<file path="src/rtl/baud_pkg.sv">
// Shared constants, state encoding and reset-divisor helper for the baud tick generator.
package baud_pkg;

    localparam int FRAME_BITS_MIN = 2;
    localparam int FRAME_BITS_MAX = 15;

    typedef enum logic {
        IDLE = 1'b0,
        RUN  = 1'b1
    } state_e;

    function automatic int div_from_baud(input int clk_hz, input int baud);
        if (baud > 0) begin
            return clk_hz / baud;
        end else begin
            return 0;
        end
    endfunction

endpackage

</file>
<file path="src/rtl/baud_frac_acc.sv">
// Fractional divisor accumulator: yields the length of the current bit in clock cycles.
module baud_frac_acc
    import baud_pkg::*;
#(
    parameter int DIV_W  = 16,
    parameter int FRAC_W = 4
) (
    input  logic              clk,
    input  logic              rst,
    input  logic [DIV_W-1:0]  div_int,
    input  logic [FRAC_W-1:0] frac,
    input  logic              clear,
    input  logic              bit_start,
    output logic [DIV_W:0]    period
);

    logic [FRAC_W-1:0] acc_r;
    logic [FRAC_W:0]   sum_s;

    // Carry out of the fractional sum stretches the current bit by one cycle.
    always_comb begin
        sum_s  = {1'b0, acc_r} + {1'b0, frac};
        period = {1'b0, div_int} + {{DIV_W{1'b0}}, sum_s[FRAC_W]};
    end

    // Accumulator advances at each bit boundary; cleared at frame start, frame end and abort.
    always_ff @(posedge clk or posedge rst) begin
        if (rst) begin
            acc_r <= '0;
        end else if (clear) begin
            acc_r <= '0;
        end else if (bit_start) begin
            acc_r <= sum_s[FRAC_W-1:0];
        end
    end

endmodule

</file>
<file path="src/rtl/baud_tick_gen.sv">
// Runtime-programmable baud tick generator: mid-bit/end-of-bit ticks, bit index and frame pulse.
module baud_tick_gen
    import baud_pkg::*;
#(
    parameter int CLK_FREQ_HZ  = 100_000_000,
    parameter int BAUD_DEFAULT = 115200,
    parameter int DIV_W        = 16,
    parameter int FRAC_W       = 4,
    parameter int FRAME_BITS   = 10
) (
    input  logic              clk,
    input  logic              rst,
    input  logic              en,
    input  logic              div_load,
    input  logic [DIV_W-1:0]  div_int,
    input  logic [FRAC_W-1:0] div_frac,
    output logic              busy,
    output logic              tick_mid,
    output logic              tick_end,
    output logic [3:0]        bit_idx,
    output logic              frame_done,
    output logic              cfg_err
);

    if (FRAME_BITS < FRAME_BITS_MIN || FRAME_BITS > FRAME_BITS_MAX) begin : g_bad_frame_bits
        $error("baud_tick_gen: FRAME_BITS out of range");
    end

    localparam logic [DIV_W-1:0] DIV_RESET = DIV_W'(div_from_baud(CLK_FREQ_HZ, BAUD_DEFAULT));
    localparam logic [3:0]       LAST_BIT  = 4'(FRAME_BITS - 1);

    state_e            state_r, state_next_s;
    logic [DIV_W:0]    cnt_r, period_s, half_s;
    logic [DIV_W-1:0]  div_int_r, pend_int_r;
    logic [FRAC_W-1:0] div_frac_r, pend_frac_r;
    logic              pend_valid_r;
    logic [3:0]        bit_idx_r;
    logic run_s, start_s, abort_s, mid_s, end_s, last_s, load_ok_s, direct_s, apply_s;

    baud_frac_acc #(.DIV_W(DIV_W), .FRAC_W(FRAC_W)) u_frac_acc (
        .clk       (clk),
        .rst       (rst),
        .div_int   (div_int_r),
        .frac      (div_frac_r),
        .clear     (start_s || abort_s || last_s),
        .bit_start (end_s),
        .period    (period_s)
    );

    // Event decode: an abort edge (en low in RUN) produces no ticks.
    always_comb begin
        run_s     = (state_r == RUN) && en;
        start_s   = (state_r == IDLE) && en;
        abort_s   = (state_r == RUN) && !en;
        half_s    = period_s >> 1;
        mid_s     = run_s && (cnt_r == half_s);
        end_s     = run_s && (cnt_r == (period_s - {{DIV_W{1'b0}}, 1'b1}));
        last_s    = end_s && (bit_idx_r == LAST_BIT);
        load_ok_s = div_load && (div_int >= DIV_W'(2));
        direct_s  = ((state_r == IDLE) && !en) || abort_s;
        apply_s   = pend_valid_r && (last_s || abort_s);
    end

    always_comb begin
        state_next_s = state_r;
        case (state_r)
            IDLE:    if (en) state_next_s = RUN;  else state_next_s = IDLE;
            RUN:     if (!en) state_next_s = IDLE; else state_next_s = RUN;
            default: state_next_s = IDLE;
        endcase
    end

    always_ff @(posedge clk or posedge rst) begin
        if (rst) begin
            state_r <= IDLE;
        end else begin
            state_r <= state_next_s;
        end
    end

    // Bit counter and in-frame bit index.
    always_ff @(posedge clk or posedge rst) begin
        if (rst) begin
            cnt_r     <= '0;
            bit_idx_r <= 4'd0;
        end else if (start_s || abort_s) begin
            cnt_r     <= '0;
            bit_idx_r <= 4'd0;
        end else if (end_s) begin
            cnt_r     <= '0;
            bit_idx_r <= last_s ? 4'd0 : bit_idx_r + 4'd1;
        end else if (run_s) begin
            cnt_r     <= cnt_r + {{DIV_W{1'b0}}, 1'b1};
        end
    end

    // Divisor loads: immediate when no frame can observe them, otherwise deferred to the frame boundary.
    always_ff @(posedge clk or posedge rst) begin
        if (rst) begin
            div_int_r    <= DIV_RESET;
            div_frac_r   <= '0;
            pend_int_r   <= '0;
            pend_frac_r  <= '0;
            pend_valid_r <= 1'b0;
        end else if (load_ok_s && direct_s) begin
            div_int_r    <= div_int;
            div_frac_r   <= div_frac;
            pend_valid_r <= 1'b0;
        end else if (load_ok_s) begin
            if (apply_s) begin
                div_int_r  <= pend_int_r;
                div_frac_r <= pend_frac_r;
            end
            pend_int_r   <= div_int;
            pend_frac_r  <= div_frac;
            pend_valid_r <= 1'b1;
        end else if (apply_s) begin
            div_int_r    <= pend_int_r;
            div_frac_r   <= pend_frac_r;
            pend_valid_r <= 1'b0;
        end
    end

    always_ff @(posedge clk or posedge rst) begin
        if (rst) begin
            tick_mid   <= 1'b0;
            tick_end   <= 1'b0;
            frame_done <= 1'b0;
            cfg_err    <= 1'b0;
        end else begin
            tick_mid   <= mid_s;
            tick_end   <= end_s;
            frame_done <= last_s;
            cfg_err    <= div_load && (div_int < DIV_W'(2));
        end
    end

    assign busy    = (state_r == RUN);
    assign bit_idx = bit_idx_r;

endmodule

</file>
<file path="config.mk">
export PLATFORM = ihp-sg13g2
export DESIGN_NAME = baud_tick_gen
export DESIGN_NICKNAME = d
export VERILOG_FILES = /design/src/rtl/baud_pkg.sv /design/src/rtl/baud_frac_acc.sv /design/src/rtl/baud_tick_gen.sv
export SDC_FILE = /design/constraint.sdc
export NUM_CORES = 1
export LEC_CHECK = 0
export ABC_AREA = 1
export BUFFER_PORTS_ARGS = -buffer_cell sg13g2_buf_2
export CAP_MARGIN = 40
export CORE_ASPECT_RATIO = 0.8
export CORE_MARGIN = 25
export CORE_UTILIZATION = 40
export CTS_BUF_LIST = sg13g2_buf_4 sg13g2_buf_8
export CTS_CLUSTER_DIAMETER = 120
export DETAILED_ROUTE_END_ITERATION = 10
export SETUP_SLACK_MARGIN = 0.5
export SLEW_MARGIN = 0
export SYNTH_ARGS = -nofsm -noshare
export SYNTH_HDL_FRONTEND = slang
export SYNTH_HIERARCHICAL = 1
export SYNTH_SLANG_ARGS = --single-unit
</file>
<file path="constraint.sdc">
create_clock -name clk -period 4 [get_ports clk]
set_clock_uncertainty 0.2 [all_clocks]
set_input_delay 0.6 -clock clk [delete_from_list [all_inputs] [get_ports clk]]
set_output_delay 0.6 -clock clk [all_outputs]
set_load 0.05 [all_outputs]
</file>
# Yosys cells after proc, flatten, opt, wreduce, memory -nomap -nowiden

Cells that the tools add are included.

Input port bits: 24
Bits in registers: 71
Output and inout bits: 9
Word-level logic and storage cells: 63

Multiplexer cells: 16
Equality and inequality tests: 3
Reductions and logical operators: 22
Magnitude comparators: 2
Add/sub/neg operators: 5
Bitwise logic cells: 2

Operator list:

| cell                    | number |
|---|---|
| $mux W17                | 3 |
| $mux W16                | 2 |
| $mux W4                 | 7 |
| $add A16 B1 Y17         | 1 |
| $add A17 B1 Y17 const B | 1 |
| $eq A17 B16 Y1          | 1 |
| $eq A17 B17 Y1          | 1 |
| $sub A17 B1 Y17 const B | 1 |
| $ge A16 B2 Y1 const B   | 1 |
| $lt A16 B2 Y1 const B   | 1 |
| $logic_and A1 B1 Y1     | 11 |
| $reduce_bool A2 Y1      | 3 |
| $reduce_bool A3 Y1      | 2 |
| $add A4 B4 Y5           | 1 |
| $add A4 B1 Y4 const B   | 1 |
| $eq A4 B4 Y1 const B    | 1 |
| $logic_or A1 B1 Y1      | 4 |
| $mux W1                 | 4 |
| $not A1 Y1              | 2 |
| $reduce_and A2 Y1       | 1 |
| $logic_not A1 Y1        | 1 |

# Depth between registers and ports, before layout

Gate-level depths: netlist (run 1).

Depth in word-level cells: 11
Depth in mapped cells: 29
Mapped depth without buffers: 28

# Modules after synthesis

The synthesis (run 1) kept the hierarchy.

By module, submodules not included:

| module        | sequential area each (µm²) | area each (µm²) | times used | cells each |
|---|---|---|---|---|
| baud_tick_gen | 3282.2                     | 6983.2          | 1          | 500 |
| baud_frac_acc | 196.0                      | 909.0           | 1          | 79 |

# Worst setup path after synthesis (run 1)

Ideal clock, no wire load.

Path type: flip-flop to flip-flop
From: register div_frac_r[0]
To: register u_frac_acc.acc_r[2]
Period minus slack after synthesis: 3104 ps
Arrival: 2776 ps
Cell stages (with the launch flop): 27
Setup time: 128 ps
Path slack: 896 ps
Data required time: 3672 ps
Buffers on the path: 1
Cell sequence: dfrbpq_1 -> nand2_2 -> o21ai_1 -> nand2_2 -> nand2_2 -> nand2_2 -> nand2_2 -> nand4_1 -> nor3_2 -> nand4_1 -> nor3_2 -> nand3_1 -> nor3_2 -> xor2_1 -> inv_1 -> nand4_1 -> nand2_1 -> nand2_1 -> nand2_1 -> nor2b_2 -> and2_1 -> buf_2 -> inv_1 -> nor2_1 -> and2_1 -> o21ai_1 -> o21ai_1

Longest elaborated chain between the ends: 8
Elaborated cells on any way between the ends: 10
Those cells by class: add/sub: 3; eq/ne: 1; mux: 2; reduce/logical: 4

RTL lines:

| element                                       | line                 | text |
|---|---|---|
| from (decl)                                   | baud_tick_gen.sv:35  | `logic [FRAC_W-1:0] div_frac_r, pend_frac_r;` |
| from (signal assigned)                        | baud_tick_gen.sv:107 | `div_frac_r <= div_frac;` |
| from (signal assigned)                        | baud_tick_gen.sv:112 | `div_frac_r <= pend_frac_r;` |
| from (signal assigned)                        | baud_tick_gen.sv:119 | `div_frac_r <= pend_frac_r;` |
| $add A4 B4 Y5 *                               | baud_frac_acc.sv:22  | `sum_s = {1'b0, acc_r} + {1'b0, frac};` |
| $add A16 B1 Y17 *                             | baud_frac_acc.sv:23  | `period = {1'b0, div_int} + {{DIV_W{1'b0}}, sum_s[FRAC_W]};` |
| net period_s[14]                              | baud_tick_gen.sv:33  | `logic [DIV_W:0] cnt_r, period_s, half_s;` |
| $sub A17 B1 Y17 *                             | baud_tick_gen.sv:57  | `end_s = run_s && (cnt_r == (period_s - {{DIV_W{1'b0}}, 1'b1}));` |
| $eq A17 B17 Y1 *                              | baud_tick_gen.sv:57  |  |
| $logic_and A1 B1 Y1 *                         | baud_tick_gen.sv:57  |  |
| net end_s                                     | baud_tick_gen.sv:38  | `logic run_s, start_s, abort_s, mid_s, end_s, last_s, load_ok_s, direct_s, apply_s;` |
| $logic_and A1 B1 Y1                           | baud_tick_gen.sv:58  | `last_s = end_s && (bit_idx_r == LAST_BIT);` |
| $logic_or A1 B1 Y1                            | baud_tick_gen.sv:45  | `.clear (start_s \|\| abort_s \|\| last_s),` |
| $mux W4 or $reduce_bool A2 Y1 (tied branches) | -                    |  |
| to (signal assigned)                          | baud_frac_acc.sv:33  | `acc_r <= sum_s[FRAC_W-1:0];` |
| to (decl)                                     | baud_frac_acc.sv:17  | `logic [FRAC_W-1:0] acc_r;` |

The timed path passes the listed nets; every way through them passes the cells marked *. The select of a mux whose other input is x is not followed.
A chain may end at the register's enable or synchronous reset.

# Worst setup path after layout (run 1)

From: register div_frac_r[0]
To: register tick_mid

Longest elaborated chain between the ends: 4

RTL lines:

| element              | line                 | text |
|---|---|---|
| $add A4 B4 Y5        | baud_frac_acc.sv:22  |  |
| $add A16 B1 Y17      | baud_frac_acc.sv:23  |  |
| net period_s[14]     | baud_tick_gen.sv:33  |  |
| $eq A17 B16 Y1       | baud_tick_gen.sv:56  | `mid_s = run_s && (cnt_r == half_s);` |
| $logic_and A1 B1 Y1  | baud_tick_gen.sv:56  |  |
| net mid_s            | baud_tick_gen.sv:38  |  |
| to (signal assigned) | baud_tick_gen.sv:131 | `tick_mid <= mid_s;` |
| to (decl)            | baud_tick_gen.sv:18  | `output logic tick_mid,` |

The timed path passes the listed nets, and every way through them passes these cells.

==> results of run 1 <==
==> sequential cells by signal (all words and copies together) (netlist names) <==
register and cells:
cnt_r 17, div_int_r 16, pend_int_r 16, bit_idx 4
div_frac_r 4, pend_frac_r 4, u_frac_acc/acc_r 4, busy 1
cfg_err 1, frame_done 1, pend_valid_r 1, tick_end 1
tick_mid 1
==> cell type report <==
cell class,instances,area (um2)
Sequential cell,71,3480
Clock buffer,17,401
Fill cell,1146,9680
Multi-Input combinational cell,402,3810
Inverter,86,470
Clock inverter,9,49.0
Timing Repair Buffer,120,1030
==> synthesized netlist by cell type <==
master	count	area share, %
nor3_1	18	2.1
nand2_2	28	3.9
nor2_1	43	4.0
buf_2	1	0.11
buf_1	12	1.1
nor4_1	6	0.83
xor2_1	8	1.5
nand4_1	12	1.7
nor3_2	6	1.2
nand3_1	38	4.4
a21oi_1	14	1.6
xnor2_1	28	5.1
nor2b_1	8	0.92
and2_1	5	0.57
nand2_1	115	11
nor2b_2	1	0.16
buf_8	2	0.60
and3_1	1	0.16
dfrbpq_1	71	44
o21ai_1	49	5.6
nand2b_1	3	0.34
a22oi_1	12	1.6
buf_4	5	0.92
a21o_1	1	0.16
nor2_2	5	0.69
or4_1	1	0.18
inv_1	86	5.9
==> power breakdown <==
part           switching (uW)  internal [uW]
Clock                     203            316
Sequential               34.4           1050
Combinational             163            110
Total                     401           1470
==> timing repair <==
| action | in CTS | in global routing |
|---|---|---|
| pin swaps | 8 | 28 |
| resized for setup | 2 | 37 |
| setup endpoints to repair | 45 | 45 |
| setup buffers | 10 | 47 |
==> cells in the final DEF, fill, tap and decap left out, drive strengths merged, types with 3 or more instances in the layout <==
cell | synthesis | layout
o21ai | 49 | 49
nor3 | 24 | 24
nor4 | 6 | 6
nor2b | 9 | 9
nand2b | 3 | 3
a21oi | 14 | 14
dfrbpq | 71 | 71
a22oi | 12 | 12
and2 | 5 | 5
buf | 20 | 137
nand4 | 12 | 12
xor2 | 8 | 8
nor2 | 48 | 48
nand2 | 143 | 143
xnor2 | 28 | 28
inv | 86 | 95
nand3 | 38 | 38
==> worst min path at each step <==
stage / cells past startpoint / slack (ns) / to
after floorplan: 2 / 0.07 / pend_frac_r[0]$_DFFE_PP0P_
final: 2 / 0.09 / pend_frac_r[3]$_DFFE_PP0P_
after detailed placement: 2 / 0.08 / pend_int_r[13]$_DFFE_PP0P_
after CTS: 2 / 0.09 / pend_int_r[13]$_DFFE_PP0P_
after global placement: 2 / 0.08 / pend_int_r[0]$_DFFE_PP0P_
after global routing: 2 / 0.10 / pend_int_r[0]$_DFFE_PP0P_
==> routing by layer <==
| layer | vias to the layer above | GRT usage (%) |
|---|---|---|
| Metal1 | 2153 | - |
| Metal2 | 1745 | 13.3 |
| Metal3 | 95 | 9.35 |
| Metal4 | 0 | 0.133 |
| Metal5 | - | 0 |
==> cells by family (layout without fill, tap and decap cells) <==
logic type                count (synthesis)  after routing  share of synthesized area (%)
and+or+nand+nor                         290            290                           31.6
buffers and inverters                   106            232                           8.67
DFF                                      71             71                           44.1
AOI/OAI and AO/OA                        76             76                           9.05
xor gates and xnor gates                 36             36                           6.62
==> metrics by stage <==
step	cell area (um2)	hold WS [ns]
2_1_floorplan	7890	0.0680
3_3_place_gp	8200	0.0785
3_5_place_dp	8200	0.0810
4_1_cts	8740	0.0905
5_1_grt	9250	0.104
6_report	9250	0.0890
==> critical path: cells and delay by family (launching register included) <==
family                    cells  cell delay, ns
AOI/OAI and AO/OA             2            0.22
xor gates and xnor gates      1            0.21
buffers and inverters        16            1.28
DFF                           1            0.19
and+or+nand+nor              13            1.29
==> reports/results.tsv, run 1 <==
stage	metric	value	unit
drt	via count	3993	
cells_and_area	fin cells	705	
timing	Worst Tran Pin Value	0.305	ns
place	GPL Wtd Cong	0.465	
drt	WL per Instance	21.4	um
setup_path	Reg2Reg Depth	32	
outcome	status	finished, violations left	
setup_path	Critical R2R Capture	tick_mid$_DFF_PP0_	
timing	Slew Limit Headroom	87.8	%
global_routing	vias in the first global route	3991	
timing	min Tclk post-route	3.55	ns
synthesis	Mapped Area	7890	um2
timing	total negative setup slack	0	ns
place	PortBufs	32	
clocking	Bufs on Longest Clock Path	2	
cells_and_area	post-layout util	48.9	%
global_routing	global-route wire length before repair	23.9	mm
synthesis	Synth Area per Inst	13.6	um2
pwr	Total Power	1870	uW
timing	max-fanout violation count	1	
floorplan	IO Pins	33	
floorplan	tap cells	0	
clocking	hold_buf cts	0	
timing	crit share post-route	88.7	%
cells_and_area	Area Growth Syn to Fin	17.2	%
timing	RSZ-0062 raised after global routing	yes	
setup_path	critical path data arrival time	3.42	ns
floorplan	Core Area	18900	um2
global_routing	Congestion Overflow GR	0	
floorplan	Die Height	176	um
setup_path	element type at the critical path start	flop	
synthesis	Synth Register Bits	71	
cells_and_area	Nets	722	
setup_path	reg-to-reg startpoint	div_frac_r[0]$_DFFE_PP0P_	
setup_path	Crit path top cell by count	buf_1	
synthesis	Synth warnings	4	
setup_path	worst setup path endpoint	tick_mid$_DFF_PP0_	
drt	First-pass DRT Iterations	4	
synthesis	post-synthesis cell type count	27	
hold_path	HP Start	pend_frac_r[3]$_DFFE_PP0P_	
setup_path	r2r setup slk	0.45	ns
setup_path	maximum fanout along the worst path	4	
pwr	PwrDens	202	nW/um2
pwr	Static Leak	0.648	uW
timing	Final Hold Viols	0	
clocking	number of clock sinks	71	
flow_run	max_cap viols	0	
drt	DRT Wirelength	15.1	mm
clocking	clk slew on worst S/H paths	0.03	ns
global_routing	largest net degree at the start of global routing	17	
hold_path	worst hold path class	flop to flop	
setup_path	Largest stage delay, worst path	0.21	ns
clocking	TritonCTS buffer count	17	
drt	vias per cell	5.66	
drt	Metal3 layer wire length in the routed design	6.59	mm
clocking	CTS tree	built	
setup_path	Worst Setup Path Type	flop to flop	
setup_path	Setup crit end kind	flop	
drt	Top Layer Used	Metal4	
drt	DRT Metal2 WL	7.96	mm
timing	setup ws final	0.451	ns
pwr	maximum vdd drop	5970	uV
clocking	Clock H-tree levels	4	
timing	fin. max-slew vios	0	
place	placed cell count	622	
cells_and_area	share of post-route cells with drive strength above 1	18.0	%
synthesis	syn nets	603	
clocking	Clock Tree Root	buf_8	
floorplan	die width	207	um
drt	initial DRC count	223	
synthesis	post-synthesis sequential area ratio	44.1	%
drt	Metal4 routed wirelength	570	um
floorplan	starting density of the core	41.7	%
drt	Post-route DRC	0	
place	post-DP HPWL	11.2	mm
global_routing	GRT Util Overall	5.60	%
drt	Final ANT Viol Nets	0	
clocking	clock latency on the worst-skew pair	0.22	ns
floorplan	FP Rows	32	
setup_path	Slowest-stage cell, CP	xor2_1	
timing	final setup fails	0	
floorplan	area of the die	36400	um2
outcome	failing checks	fanout limit	
global_routing	antenna violations before repair	0	
timing	max frequency	282	MHz
synthesis	Post-Syn Instances	579	
cells_and_area	diode count	0	
setup_path	CP required	3.87	ns
place	Setup WS pre-CTS	0.0356	ns
setup_path	critical path launch point	div_frac_r[0]$_DFFE_PP0P_	
(Power assumes the default switching activity.)
==> run 2, diff against run 1 <==
--- a/config.mk
+++ b/config.mk
@@ -14,7 +14,7 @@
 export CTS_BUF_LIST = sg13g2_buf_4 sg13g2_buf_8
 export CTS_CLUSTER_DIAMETER = 120
 export DETAILED_ROUTE_END_ITERATION = 10
-export SETUP_SLACK_MARGIN = 0.5
+export SETUP_SLACK_MARGIN = 0.2
 export SLEW_MARGIN = 0
 export SYNTH_ARGS = -nofsm -noshare
 export SYNTH_HDL_FRONTEND = slang
==> reports/results.tsv, run 2 (synthesis results as in run 1) <==
stage	metric	value	unit	change
outcome	status	finished, violations left		
outcome	failing checks	fanout limit		
pwr	NetSw	389	uW	-3.1%
setup_path	Crit path top cell by count	nand2_2		
place	GPL Wtd Cong	0.465		unchanged
cells_and_area	diode count	0		unchanged
pwr	Power Internal	1450	uW	-1.2%
global_routing	global-route wire length before repair	23.8	mm	-0.42%
clocking	CTS tree	built		
hold_path	worst hold path class	flop to flop		
setup_path	Crit path buffers/inverters	2		-14
floorplan	FP Rows	32		unchanged
timing	final setup fails	0		unchanged
setup_path	element type at the critical path start	flop		
cells_and_area	Largest register FFs	17		unchanged
cells_and_area	top flop regs	cnt_r (17), div_int_r (16), pend_int_r (16)		
cells_and_area	share of post-route cells with drive strength above 1	14.6	%	-3.4 points
setup_path	Largest delay share family, worst path	simple AND/OR/NAND/NOR gates		
clocking	clk slew on worst S/H paths	0.03	ns	about the same
timing	min Tclk post-route	3.56	ns	+0.0125 ns
clocking	Clock H-tree levels	4		unchanged
place	PortBufs	32		unchanged
global_routing	Congestion Overflow GR	0		unchanged
pwr	maximum vdd drop	5410	uV	-9.4%
global_routing	vias in the first global route	3974		-0.43%
floorplan	area of the die	36400	um2	unchanged
timing	Final Hold Viols	0		unchanged
timing	max frequency	281	MHz	-0.35%
floorplan	tap cells	0		unchanged
setup_path	CP required	3.90	ns	+0.03 ns
drt	First-pass DRT Iterations	4		unchanged
cells_and_area	most frequent cells in the layout	nand2_1, inv_1, dfrbpq_1		
global_routing	antenna violations before repair	0		unchanged
clocking	number of clock sinks	71		unchanged
pwr	PwrDens	209	nW/um2	+3.4%
setup_path	maximum fanout along the worst path	8		+4
setup_path	Largest stage delay, worst path	0.26	ns	+0.05 ns
pwr	combinational share of power	13.3	%	-1.3 points
timing	Worst Tran Pin Value	0.284	ns	-0.0215 ns
place	post-DP HPWL	11.2	mm	unchanged
setup_path	Worst Setup Path Type	flop to flop		
timing	RSZ-0062 raised after global routing	no		
clocking	hold_buf cts	0		unchanged
drt	Final ANT Viol Nets	0		unchanged
setup_path	Slowest-stage cell, CP	nand3_1		
place	placed cell count	622		unchanged
clocking	clock latency on the worst-skew pair	0.22	ns	about the same
cells_and_area	Area Growth Syn to Fin	11.5	%	
pwr	Total Power	1840	uW	-1.6%
global_routing	largest net degree at the start of global routing	17		unchanged
pwr	part of the power in registers	58.6	%	+0.9 points
cells_and_area	fillcell total	1155		+0.79%
drt	initial DRC count	181		-19%
clocking	Clock Tree Root	buf_8		
setup_path	critical path launch point	div_frac_r[0]$_DFFE_PP0P_		
drt	WL per Instance	21.8	um	+1.5%
pwr	Static Leak	0.671	uW	+3.5%
timing	fin. max-slew vios	0		unchanged
drt	vias per cell	5.80		+2.4%
timing	total negative setup slack	0	ns	unchanged
floorplan	die width	207	um	unchanged
cells_and_area	Nets	683		-5.4%
setup_path	Setup crit end kind	flop		
pwr	Net Sw Frac	21.1	%	-0.32 points
clocking	TritonCTS buffer count	17		unchanged
floorplan	starting density of the core	41.7	%	unchanged
setup_path	critical path data arrival time	3.47	ns	+0.05 ns
timing	Slew Limit Headroom	88.7	%	+0.86 points
cells_and_area	fin cells	666		-5.5%
cells_and_area	most common cell after layout, fill and taps aside	nand2_1		
timing	crit share post-route	89.0	%	+0.31 points
cells_and_area	Reg with most FFs	cnt_r		
hold_path	HP Start	pend_frac_r[3]$_DFFE_PP0P_		
timing	max-fanout violation count	1		unchanged
drt	DRT Wirelength	14.5	mm	-4.1%
floorplan	Die Height	176	um	unchanged
drt	via count	3863		-3.3%
pwr	Clock Power Share	28.1	%	+0.4 points
flow_run	max_cap viols	0		unchanged
floorplan	Core Area	18900	um2	unchanged
global_routing	GRT Util Overall	5.58	%	-0.013 points
setup_path	reg-to-reg startpoint	div_frac_r[0]$_DFFE_PP0P_		
floorplan	IO Pins	33		unchanged
drt	Post-route DRC	0		unchanged
clocking	Bufs on Longest Clock Path	2		unchanged
[run 2: cell types whose count changed in the layout (fill, tap and decap cells not counted), sizes merged]
| cell | before | now |
|---|---|---|
| buf | 137 | 98 |
[run 2: cell type report]
type | count | area (um2) | area share (%)
Multi-Input combinational cell | 402 | 3730 | 42.4
Inverter | 86 | 468 | 5.32
Clock inverter | 9 | 49.0 | 0.556
Sequential cell | 71 | 3480 | 39.5
Timing Repair Buffer | 81 | 675 | 7.67
Clock buffer | 17 | 401 | 4.55
[run 2: worst register-to-register path, stage by stage, from the launching register on]
cell and delay [ns]:
dfrbpq_1 0.20, nand2_2 0.08, o21ai_1 0.15, nand2_2 0.08
nand2_2 0.05, nand2_2 0.05, nand2_2 0.06, nand4_1 0.18
nor3_2 0.17, nand4_1 0.19, nor3_2 0.19, nand3_1 0.26
nor3_2 0.17, xor2_1 0.18, inv_1 0.09, nand4_1 0.20
nand3_1 0.09, nand2_1 0.07, nor3_2 0.12, nand3_1 0.16
nand2_2 0.07, nand2_2 0.10, nand2_2 0.09, buf_4 0.15
nand2_2 0.07, nand2_1 0.04
[run 2: metrics by stage]
| step | instance area (um2) | utilization, % | hold WS (ns) | setup WS, ns |
|---|---|---|---|---|
| 2_1_floorplan | 7890 | - | 0.0680 | 0.896 |
| 3_3_place_gp | 8200 | 43.3 | 0.0785 | 0.314 |
| 3_5_place_dp | 8200 | 43.3 | 0.0810 | 0.0356 |
| 4_1_cts | 8680 | 45.9 | 0.0905 | 0.267 |
| 5_1_grt | 8800 | 46.5 | 0.104 | 0.155 |
| 6_report | 8800 | 46.5 | 0.0890 | 0.438 |
[run 2: worst paths after layout]
kind,to,slack [ns],cells past startpoint
hold reg to reg,pend_frac_r[3]$_DFFE_PP0P_,0.09,2
min in group asynchronous,u_frac_acc/acc_r[1]$_DFFE_PP0P_,0.45,2
hold / removal,pend_frac_r[3]$_DFFE_PP0P_,0.09,2
setup / recovery,div_int_r[10]$_DFFE_PP0P_,0.44,25
max in group asynchronous,cnt_r[4]$_DFFE_PP0P_,2.33,5
setup reg to reg,div_int_r[10]$_DFFE_PP0P_,0.44,25
[run 2: layer usage]
layer   wire (um)  GRT usage (%)  vias up  share of wire (%)
Metal1          -              -     2076                  -
Metal3       6480           9.31       84                 45
Metal5          0              0        -                  0
Metal2       7610           13.2     1703                 52
Metal4        412          0.181        0                2.8
[run 2: power by group through the flow]
stage	registers, uW	clock network (uW)	logic (uW)
after global placement	1090	0	232
after detailed placement	1090	0	237
final	1080	519	245
after floorplan	1080	0	187
after global routing	1090	563	277
after CTS	1080	530	239
[run 2: what timing repair did]
item,4_1_cts,5_1_grt
endpoints found under the hold margin,0,0
gates resized for setup,0,6
setup buffers,4,14
pin swaps,3,8
endpoints found under the setup margin,30,43
